**config.mk**
```make
export PLATFORM = ihp-sg13g2
export DESIGN_NAME = disp_cmd_ctrl_flat
export DESIGN_NICKNAME = d
export VERILOG_FILES = /design/src/rtl/disp_cmd_ctrl_if.sv /design/src/rtl/disp_cmd_ctrl.sv /design/src/flat_wrapper.sv
export SDC_FILE = /design/constraint.sdc
export NUM_CORES = 1
export LEC_CHECK = 0
export ABC_AREA = 1
export ABC_CLOCK_PERIOD_IN_PS = 2400
export BUFFER_PORTS_ARGS = -buffer_cell sg13g2_buf_4
export CELL_PAD_IN_SITES_DETAIL_PLACEMENT = 1
export CELL_PAD_IN_SITES_GLOBAL_PLACEMENT = 1
export CORE_ASPECT_RATIO = 0.7
export CORE_MARGIN = 18
export CORE_UTILIZATION = 40
export CTS_CLUSTER_SIZE = 7
export DETAILED_ROUTE_END_ITERATION = 8
export MAX_ROUTING_LAYER = Metal4
export PLACE_DENSITY = 0.71
export SETUP_SLACK_MARGIN = 0.05
export SLEW_MARGIN = 15
export SYNTH_ARGS = -nofsm -noshare
export SYNTH_HDL_FRONTEND = slang
export SYNTH_SLANG_ARGS = --single-unit
```
**constraint.sdc**
```tcl
create_clock -name clk -period 2.4 [get_ports clk]
set_clock_uncertainty 0.15 [all_clocks]
set_input_delay 0.24 -clock clk [delete_from_list [all_inputs] [get_ports clk]]
set_output_delay 0.24 -clock clk [all_outputs]
set_load 0.01 [all_outputs]
```
**src/rtl/disp_cmd_ctrl_if.sv**
```systemverilog
// FIFO-side and cell-RAM-side signals of the display command controller.
// master = the controller, slave = the FIFO/RAM environment driving it.
interface disp_cmd_ctrl_if #(
    parameter int ADDR_W = 12
);
    logic [7:0]        disp_cmd_in;
    logic              nef_in;
    logic              disp_cmd_rd;
    logic              ram_we;
    logic [ADDR_W-1:0] ram_addr;
    logic [15:0]       ram_data;
    logic              bad_cmd;

    modport master (
        input  disp_cmd_in, nef_in,
        output disp_cmd_rd, ram_we, ram_addr, ram_data, bad_cmd
    );

    modport slave (
        output disp_cmd_in, nef_in,
        input  disp_cmd_rd, ram_we, ram_addr, ram_data, bad_cmd
    );
endinterface

```
**src/rtl/disp_cmd_ctrl.sv**
```systemverilog
// Reads command bytes from the display FIFO with a timed strobe, parses cursor
// and PUT commands, and writes {attr,char} words into the character-cell RAM.
module disp_cmd_ctrl #(
    parameter int COLS     = 80,
    parameter int ROWS     = 30,
    parameter int ADDR_W   = 12,
    parameter int RD_PULSE = 3,
    parameter int RD_GAP   = 2
) (
    input  logic           clk,
    input  logic           rst,
    disp_cmd_ctrl_if.master bus
);
    localparam int CW = (COLS > 1) ? $clog2(COLS) : 1;
    localparam int RW = (ROWS > 1) ? $clog2(ROWS) : 1;

    typedef enum logic [1:0] {S_IDLE, S_LOW, S_GAP} rd_state_e;
    typedef enum logic [2:0] {P_OPC, P_COL, P_ROW, P_CHR, P_ATR} parse_e;

    rd_state_e         rd_st, rd_nx;
    parse_e            ps, ps_nx;
    logic [7:0]        cnt, cnt_nx;
    logic              nef_m, nef_s;
    logic [7:0]        byte_q, char_q;
    logic [CW-1:0]     col;
    logic [RW-1:0]     row, brow;
    logic [ADDR_W-1:0] row_base;
    logic              proc, walk_busy;
    logic              rd_q, we_q, bad_q;
    logic [ADDR_W-1:0] addr_q;
    logic [15:0]       data_q;

    assign bus.disp_cmd_rd = rd_q;
    assign bus.ram_we      = we_q;
    assign bus.ram_addr    = addr_q;
    assign bus.ram_data    = data_q;
    assign bus.bad_cmd     = bad_q;

    // First GAP cycle is when the parser consumes the captured byte.
    assign proc = (rd_st == S_GAP) && (cnt == 8'd0);
    // row_base walks one row per cycle toward row; hold off reads until it arrives.
    assign walk_busy = (brow != row);

    always_comb begin
        rd_nx  = rd_st;
        cnt_nx = cnt + 8'd1;
        case (rd_st)
            S_IDLE: begin
                cnt_nx = 8'd0;
                if (nef_s && !walk_busy) rd_nx = S_LOW;
            end
            S_LOW: if (cnt == 8'(RD_PULSE - 1)) begin
                rd_nx  = S_GAP;
                cnt_nx = 8'd0;
            end
            S_GAP: if (cnt == 8'(RD_GAP - 1)) begin
                rd_nx  = S_IDLE;
                cnt_nx = 8'd0;
            end
            default: begin
                rd_nx  = S_IDLE;
                cnt_nx = 8'd0;
            end
        endcase
    end

    always_comb begin
        ps_nx = ps;
        if (proc) begin
            case (ps)
                P_OPC: case (byte_q)
                    8'h01:   ps_nx = P_COL;
                    8'h02:   ps_nx = P_ROW;
                    8'h03:   ps_nx = P_CHR;
                    default: ps_nx = P_OPC;
                endcase
                P_CHR:   ps_nx = P_ATR;
                default: ps_nx = P_OPC;
            endcase
        end
    end

    always_ff @(posedge clk) begin
        if (rst) begin
            rd_st    <= S_IDLE;
            ps       <= P_OPC;
            cnt      <= 8'd0;
            nef_m    <= 1'b0;
            nef_s    <= 1'b0;
            byte_q   <= 8'd0;
            char_q   <= 8'd0;
            col      <= '0;
            row      <= '0;
            brow     <= '0;
            row_base <= '0;
            rd_q     <= 1'b1;
            we_q     <= 1'b0;
            addr_q   <= '0;
            data_q   <= 16'd0;
            bad_q    <= 1'b0;
        end else begin
            nef_m <= bus.nef_in;
            nef_s <= nef_m;
            rd_st <= rd_nx;
            cnt   <= cnt_nx;
            ps    <= ps_nx;
            rd_q  <= (rd_nx != S_LOW);
            we_q  <= 1'b0;
            if (rd_st == S_LOW && rd_nx == S_GAP) byte_q <= bus.disp_cmd_in;

            if (proc) begin
                case (ps)
                    P_OPC: case (byte_q)
                        8'h00, 8'h01, 8'h02, 8'h03: ;
                        8'h04: begin
                            col      <= '0;
                            row      <= '0;
                            brow     <= '0;
                            row_base <= '0;
                        end
                        default: bad_q <= 1'b1;
                    endcase
                    P_COL: col <= ({24'd0, byte_q} < 32'(COLS)) ? CW'(byte_q) : CW'(COLS - 1);
                    P_ROW: row <= ({24'd0, byte_q} < 32'(ROWS)) ? RW'(byte_q) : RW'(ROWS - 1);
                    P_CHR: char_q <= byte_q;
                    P_ATR: begin
                        we_q   <= 1'b1;
                        addr_q <= row_base + ADDR_W'(col);
                        data_q <= {byte_q, char_q};
                        if (col == CW'(COLS - 1)) begin
                            col <= '0;
                            if (row == RW'(ROWS - 1)) begin
                                row      <= '0;
                                brow     <= '0;
                                row_base <= '0;
                            end else begin
                                row      <= row + RW'(1);
                                brow     <= brow + RW'(1);
                                row_base <= row_base + ADDR_W'(COLS);
                            end
                        end else begin
                            col <= col + CW'(1);
                        end
                    end
                    default: ;
                endcase
            end else if (walk_busy) begin
                if (brow < row) begin
                    brow     <= brow + RW'(1);
                    row_base <= row_base + ADDR_W'(COLS);
                end else begin
                    brow     <= brow - RW'(1);
                    row_base <= row_base - ADDR_W'(COLS);
                end
            end
        end
    end
endmodule

```
**src/flat_wrapper.sv**
```systemverilog
// flat-port wrapper written by rule: the top's interface ports become plain ports
module disp_cmd_ctrl_flat 
#(
    parameter int COLS     = 80,
    parameter int ROWS     = 30,
    parameter int ADDR_W   = 12,
    parameter int RD_PULSE = 3,
    parameter int RD_GAP   = 2
)
  (clk, rst, bus_disp_cmd_in, bus_nef_in, bus_disp_cmd_rd, bus_ram_we, bus_ram_addr, bus_ram_data, bus_bad_cmd);
  disp_cmd_ctrl_if #(.ADDR_W(ADDR_W)) bus_i ();
  input  logic clk;
  input  logic rst;
  input wire logic [$bits(bus_i.disp_cmd_in)-1:0] bus_disp_cmd_in;
  input wire logic [$bits(bus_i.nef_in)-1:0] bus_nef_in;
  output wire logic [$bits(bus_i.disp_cmd_rd)-1:0] bus_disp_cmd_rd;
  output wire logic [$bits(bus_i.ram_we)-1:0] bus_ram_we;
  output wire logic [$bits(bus_i.ram_addr)-1:0] bus_ram_addr;
  output wire logic [$bits(bus_i.ram_data)-1:0] bus_ram_data;
  output wire logic [$bits(bus_i.bad_cmd)-1:0] bus_bad_cmd;
  assign bus_i.disp_cmd_in = bus_disp_cmd_in;
  assign bus_i.nef_in = bus_nef_in;
  assign bus_disp_cmd_rd = bus_i.disp_cmd_rd;
  assign bus_ram_we = bus_i.ram_we;
  assign bus_ram_addr = bus_i.ram_addr;
  assign bus_ram_data = bus_i.ram_data;
  assign bus_bad_cmd = bus_i.bad_cmd;
  disp_cmd_ctrl #(.COLS(COLS), .ROWS(ROWS), .ADDR_W(ADDR_W), .RD_PULSE(RD_PULSE), .RD_GAP(RD_GAP)) u_core (.clk(clk), .rst(rst), .bus(bus_i));
endmodule
```
==> results.md, run 1 <==
- Nets: 732
- Final-layout fill cell count: 1417
- Die area: 33000 um2
- Well Taps: 0
- Wire length per cell: 22.2 um
- Starting Density: 41.6%
- Total GRT Usage: 9.79%
- CP endpoint kind: flip-flop
- Cell accounting for the most synthesized area: dfrbpq_1
- Pwr dens: 413 nW/um2
- FP Rows: 31
- Compound-Gate Fraction of Synth Area: 17.8%
- R2r setup slk: 0.67 ns
- Crit path depth: 11
- Hold endpoint: u_core.byte_q[3]
- # H-tree levels: 4
- Clock Path Buffers: 2
- Port Buf Inserts: 41
- Synth cell types: 32
- CP Launch Type: flip-flop
- First-pass DRT Iterations: 4
- Synth top area share: 50.5%
- Setup CP Type: reg2reg
- Chip Width: 210 um
- DIE HEIGHT: 158 um
- Seq cells post-synth: 87
- CTS tree: done
- Hold Path Origin: bus_disp_cmd_in[3]
- XOR/XNOR Fraction of Synth Area: 3.95%
- Simple-gate share of the synthesized area: 19.0%
- Main combinational cell family by area after synthesis: simple AND/OR/NAND/NOR gates
- Sequential Area: 4260 um2
- Detailed placer's ending HPWL: 12700 um
- Footprint of the multi-input gates: 3440 um2
- Failing checks: max-fanout violations
- Most common cell in the synthesized netlist: dfrbpq_1
- Remaining antenna violation count: 0
- Clock Latency Late Sink: 0.30 ns
- Slew headroom: 85.4%
- FF-to-FF path depth: 11
- Fin Hold WS: 0.0189 ns
- Vias: 3861
- Core area: 20300 um2
- Slew Viols, Final: 0
- Drt total wl: 16100 um
- Final period utilization: 72.0%
- Metal4 Wirelength: 47 um
- First-pass GRT wire length: 27000 um
- Post-synthesis mux area share: 0%
- Final setup fails: 0
- Crit path DAT: 1.75 ns
- Vias in the first global route: 4342
- Sequential fraction of the synthesis area: 50.5%
- Critical Path Max Stage Delay: 0.24 ns
- Fin. Hold Viols: 0
- Buf+Inv Stages, Crit Path: 2
- Ratio of cells with drive above 1 in the final layout: 12.5%
- Worst-path fanout max: 8
- Final min period: 1.73 ns
- RSZ-0062 raised after global routing: false
- Cell depth of the worst hold path: 3
- Synth Warn #: 1
- Crit path max-delay family: simple AND/OR/NAND/NOR gates
- CTS Buf Count: 17
- Iter 0 DRT Violations: 108
- Pins over their fanout limit: 1
- Via density: 5.30
- Root buf cell: buf_8
- Final GP Congestion: 0.579
- Largest net degree at the start of global routing: 17
- Worst VDD drop: 11.1 mV
- Area contributors post-synth: dfrbpq_1 (50%), a21oi_1 (8.3%), o21ai_1 (7.1%), nand2_1 (5.3%), nor2_1 (5.0%)
- F_max: 579 MHz
- DR DRC count: 0
- CP required: 2.42 ns
- RR Startpoint: u_core.col[0]
- Mapped cell area: 8440 um2
- Cells after synthesis: 567
- Worst hold path type: in2reg
- Antenna cells: 0
- Metal2 WL: 8350 um
- Detail Route Metal3 WL: 7730 um
- Static leakage: 599 nW
- Overflow after GRT: 0
- Status: finished, violations left
- CTS clk-pin slew, worst paths: 0.03 ns
- Slew @ Worst Pin: 0.365 ns
- Max-cap violation count: 0
- Synthesized area per cell: 14.9 um2
- Synth Flop Type: dfrbpq_1
- CTS Sinks: 87
- Setup TNS: 0 ns
- Area Overhead vs Synth: 23.8%
- CP cell instances: nand3_1, nor2_2, nand2_2, nand2_2, nand3_1, nand2_2, inv_8, buf_1, nor2_2, nand3_1, a21oi_2
- Synth cell count leaders: dfrbpq_1 (87), a21oi_1 (77), inv_1 (73)
- Initial antenna violation count: 0
- R2r endpoint: u_core.row_base[11]
- # IOs: 42
- Critical path's slowest cell: dfrbpq_1
## worst min-delay path: cells and delay by family
kind,cells,cell delay (ns)
compound gates,2,0.13
buf+inv,1,0.06
## metal layers
| layer | GRT usage (%) | part of all wire [%] |
|---|---|---|
| Metal2 | 16.8 | 52 |
| Metal5 | - | 0 |
| Metal4 | 0 | 0.29 |
| Metal3 | 11.9 | 48 |
## area by class of cell
cell class,instances,area share [%]
multi-input combinational,375,32.9
inverter,79,4.36
timing repair buffer,74,8.35
clock buffer,17,7.17
clock inverter,9,0.469
sequential,87,40.8
tie,87,6.04
## where the power goes
| group | total [mW] | internal (mW) | switching, mW |
|---|---|---|---|
| logic | 0.689 | 0.263 | 0.426 |
| clock network | 1.48 | 1.01 | 0.467 |
| registers | 2.16 | 2.09 | 0.0647 |
## cells by family (layout without fill, tap and decap cells)
logic type / count (synthesis) / after routing
AND/OR/NAND/NOR: 192 / 192
AO/OA/AOI/OAI: 160 / 160
buffers and inverters: 104 / 179
flip-flops: 87 / 87
XOR/XNOR: 23 / 23
other: 1 / 87
## registers in the layout, indices dropped and copies added (netlist names)
register / count
u_core.row_base: 8
u_core.bus.ram_data: 16
u_core.nef_m: 1
u_core.rd_st: 2
u_core.byte_q: 8
u_core.char_q: 8
u_core.bus.ram_we: 1
u_core.row: 5
u_core.nef_s: 1
u_core.ps: 3
u_core.bus.bad_cmd: 1
u_core.bus.ram_addr: 12
u_core.bus.disp_cmd_rd: 1
u_core.col: 7
u_core.cnt: 8
u_core.brow: 5
## timing repair
action                    4_1_cts  5_1_grt
resized for setup               0        0
hold endpoints to repair        6        1
setup buffers                   0        0
hold buffers                    3        1
## worst max path at each step
stage,from,to,slack [ns]
floorplan,u_core.cnt[1],u_core.char_q[7],1.03
global placement,u_core.ps[0],u_core.bus.ram_data[7],0.72
detailed placement,u_core.cnt[3],u_core.bus.ram_data[2],0.66
CTS,u_core.cnt[3],u_core.brow[3],0.65
global route,u_core.cnt[3],u_core.brow[4],0.47
finish,u_core.col[0],u_core.row_base[11],0.67
## cells in the final DEF, fill, tap and decap left out, types with 18 or more instances in the layout
| cell type | n |
|---|---|
| xnor2_1 | 18 |
| dfrbpq_1 | 87 |
| buf_4 | 41 |
| tiehi | 87 |
| nor2_1 | 58 |
| o21ai_1 | 66 |
| buf_1 | 28 |
| a21oi_1 | 77 |
| nand2_1 | 62 |
| inv_1 | 82 |
## metrics by stage
stage	utilization (%)	cells	power, mW	instance area (um2)	worst slack [ns]
floorplan	-	653	2.70	9070	1.03
global placement	47.2	698	2.84	9590	0.716
detailed placement	47.2	698	2.86	9590	0.661
CTS	51.4	727	4.36	10400	0.654
global route	51.5	728	4.54	10500	0.472
finish	51.5	728	4.32	10500	0.673
No activity file was read; power rests on OpenSTA's default activity.
==> run 2, diff against run 1 <==
--- a/config.mk
+++ b/config.mk
@@ -6,7 +6,7 @@
 export NUM_CORES = 1
 export LEC_CHECK = 0
 export ABC_AREA = 1
-export ABC_CLOCK_PERIOD_IN_PS = 2400
+export ABC_CLOCK_PERIOD_IN_PS = 1750
 export BUFFER_PORTS_ARGS = -buffer_cell sg13g2_buf_4
 export CELL_PAD_IN_SITES_DETAIL_PLACEMENT = 1
 export CELL_PAD_IN_SITES_GLOBAL_PLACEMENT = 1
==> constraint.sdc (replaced) <==
create_clock -name clk -period 1.75 [get_ports clk]
set_clock_uncertainty 0.15 [all_clocks]
set_input_delay 0.175 -clock clk [delete_from_list [all_inputs] [get_ports clk]]
set_output_delay 0.175 -clock clk [all_outputs]
set_load 0.01 [all_outputs]
==> results.md, run 2 (synthesized netlist as in run 1, its figures left out) <==
- Status: finished, violations left
- Failing checks: max-fanout violations
- Clock Path Buffers: 2 (unchanged)
- R2r endpoint: u_core.row_base[7]
- Fin. Hold Viols: 0 (unchanged)
- Non-Filler Instances: 753 (+3.4%)
- GR Util Metal4: 0.181% (+0.18 points)
- Final GP Congestion: 0.583 (+0.69%)
- R2r setup slk: 0.14 ns (-0.53 ns)
- Total GRT Usage: 10.1% (+0.35 points)
- Final-layout fill cell count: 1430 (+0.92%)
- Place WS: 0.0825 ns (-0.579 ns)
- First-pass DRT Iterations: 4 (unchanged)
- CTS clk-pin slew, worst paths: 0.03 ns (about the same)
- Clk pwr share: 33.6% (-0.6 points)
- GR Layer Usage Metal2: 18.1% (+1.4 points)
- Largest register FFs: 16 (unchanged)
- DIE HEIGHT: 158 um (unchanged)
- # H-tree levels: 4 (unchanged)
- CTS Buf Count: 17 (unchanged)
- Area Overhead vs Synth: 27.8%
- Internal power: 4.67 mW (+39%)
- Slew headroom: 84.3% (-1.1 points)
- # IOs: 42 (unchanged)
- Detailed placer's ending HPWL: 12900 um (+1.6%)
- Slew @ Worst Pin: 0.392 ns (+0.0273 ns)
- Root buf cell: buf_8
- Routing usage on Metal3: 11.6% (-0.30 points)
- Static leakage: 580 nW (-3.2%)
- FF-to-FF path depth: 10 (-1)
- Remaining antenna violation count: 0 (unchanged)
- Antenna cells: 0 (unchanged)
- P_sw: 1.34 mW (+40%)
- Via density: 5.42 (+2.1%)
- Vias in the first global route: 4400 (+1.3%)
- Starting Density: 41.6% (unchanged)
- Iter 0 DRT Violations: 161 (+49%)
- Vias: 4079 (+5.6%)
- CTS Sinks: 87 (unchanged)
- Final WS setup: 0.144 ns (-0.529 ns)
- Cell depth of the worst hold path: 1 (-2)
- Crit path DAT: 1.61 ns (-0.14 ns)
- Pins over their fanout limit: 1 (unchanged)
- Worst VDD drop: 16.7 mV (+50%)
- Initial antenna violation count: 0 (unchanged)
- Gate power share: 17.3% (+1.3 points)
- CP Launch Type: flip-flop
- RR Startpoint: u_core.ps[1]
- Core area: 20300 um2 (unchanged)
- Busiest grt layer: Metal2
- Final period utilization: 91.8% (+20 points)
- First-pass GRT wire length: 27900 um (+3.5%)
- Slew Viols, Final: 0 (unchanged)
- Hold Path Origin: u_core.nef_m
- Wire length per cell: 22.7 um (+2.3%)
- Drt total wl: 17100 um (+5.8%)
- F_max: 623 MHz (+7.6%)
- Max-cap violation count: 0 (unchanged)
- Clock Latency Late Sink: 0.30 ns (about the same)
- Post-Place Cells: 701 (+0.43%)
- Final min period: 1.61 ns (-0.121 ns)
- Pwr dens: 557 nW/um2 (+35%)
- Die area: 33000 um2 (unchanged)
- Ratio of cells with drive above 1 in the final layout: 14.1% (+1.6 points)
- Overflow after GRT: 0 (unchanged)
- Port Buf Inserts: 41 (unchanged)
- Final setup fails: 0 (unchanged)
- Seq pwr share: 49.1% (-0.8 points)
- Most frequent cells in the layout: dfrbpq_1 (87), tiehi (87), inv_1 (82), a21oi_1 (76), o21ai_1 (66)
- DR DRC count: 0 (unchanged)
- CTS tree: done
- Total power: 6.01 mW (+39%)
- Worst-path fanout max: 7 (-1)
- Well Taps: 0 (unchanged)
- CP required: 1.76 ns (-0.66 ns)
- RSZ-0062 raised after global routing: true
- CP endpoint kind: flip-flop
- Hold endpoint: u_core.nef_s
- Switching power share of the total: 22.3% (+0.10 points)
- Chip Width: 210 um (unchanged)
- Largest net degree at the start of global routing: 17 (unchanged)
- Fin util: 53.2% (+1.7 points)
- FP Rows: 31 (unchanged)
- Setup CP Type: reg2reg
- Nets: 757 (+3.4%)
- Worst hold path type: reg2reg
[run 2: cell type report]
cell class              instances  area, um2  area share [%]
repair buffers                 99       1190            11.0
flip-flops and latches         87       4260            39.5
clock buffers                  17        749            6.94
multi-input cells             375       3460            32.0
clock inverters                 9       49.0           0.454
inverters                      79        455            4.22
tie cells                      87        631            5.85
[run 2: through the flow]
step	hold slack [ns]	setup TNS, ns	instance area [um2]
after floorplan	0.0962	0	9070
after global placement	0.0997	0	9680
after detailed placement	0.103	0	9680
after CTS	0.111	0	10700
after global routing	0.123	-0.0210	10800
final	0.112	0	10800
[run 2: repair_timing]
| action | CTS | global route |
|---|---|---|
| setup endpoints to repair | 0 | 21 |
| hold buffers | 11 | 0 |
| hold endpoints to repair | 14 | 0 |
| gates resized for setup | 0 | 6 |
| setup buffers | 0 | 15 |
[run 2: worst max-delay path, stage by stage, from the launching register on]
cell      delay [ns]
dfrbpq_1        0.22
nor2_2          0.14
nand2_1         0.15
nor2_2          0.12
nor2_2          0.06
nand3_1         0.05
nand2_2         0.14
buf_2           0.13
a21oi_2         0.10
inv_2           0.10
nor3_1          0.11
[run 2: layer usage]
layer / up-vias / routed length [um]
Metal1: 2202 / -
Metal4: 0 / 292
Metal5: - / 0
Metal2: 1825 / 9090
Metal3: 52 / 7700
[run 2: power groups by stage]
stage / Sequential, mW / Clock [mW] / Combinational, mW
floorplan: 2.94 / 0 / 0.762
global placement: 2.98 / 0 / 0.930
detailed placement: 2.98 / 0 / 0.950
CTS: 2.96 / 2.07 / 0.976
global route: 2.97 / 2.13 / 1.18
finish: 2.96 / 2.02 / 1.04
[run 2: how the worst max path moves through the flow]
| stage | from | end | slack, ns | cells after the start |
|---|---|---|---|---|
| finish | u_core.ps[1] | u_core.row_base[7] | 0.14 | 10 |
| global route | u_core.ps[1] | u_core.row_base[7] | -0.02 | 10 |
| CTS | u_core.cnt[3] | u_core.row_base[10] | 0.05 | 12 |
| detailed placement | u_core.cnt[6] | u_core.row_base[10] | 0.08 | 12 |
| global placement | u_core.byte_q[6] | u_core.row_base[10] | 0.13 | 12 |
| floorplan | u_core.cnt[1] | u_core.char_q[7] | 0.38 | 8 |
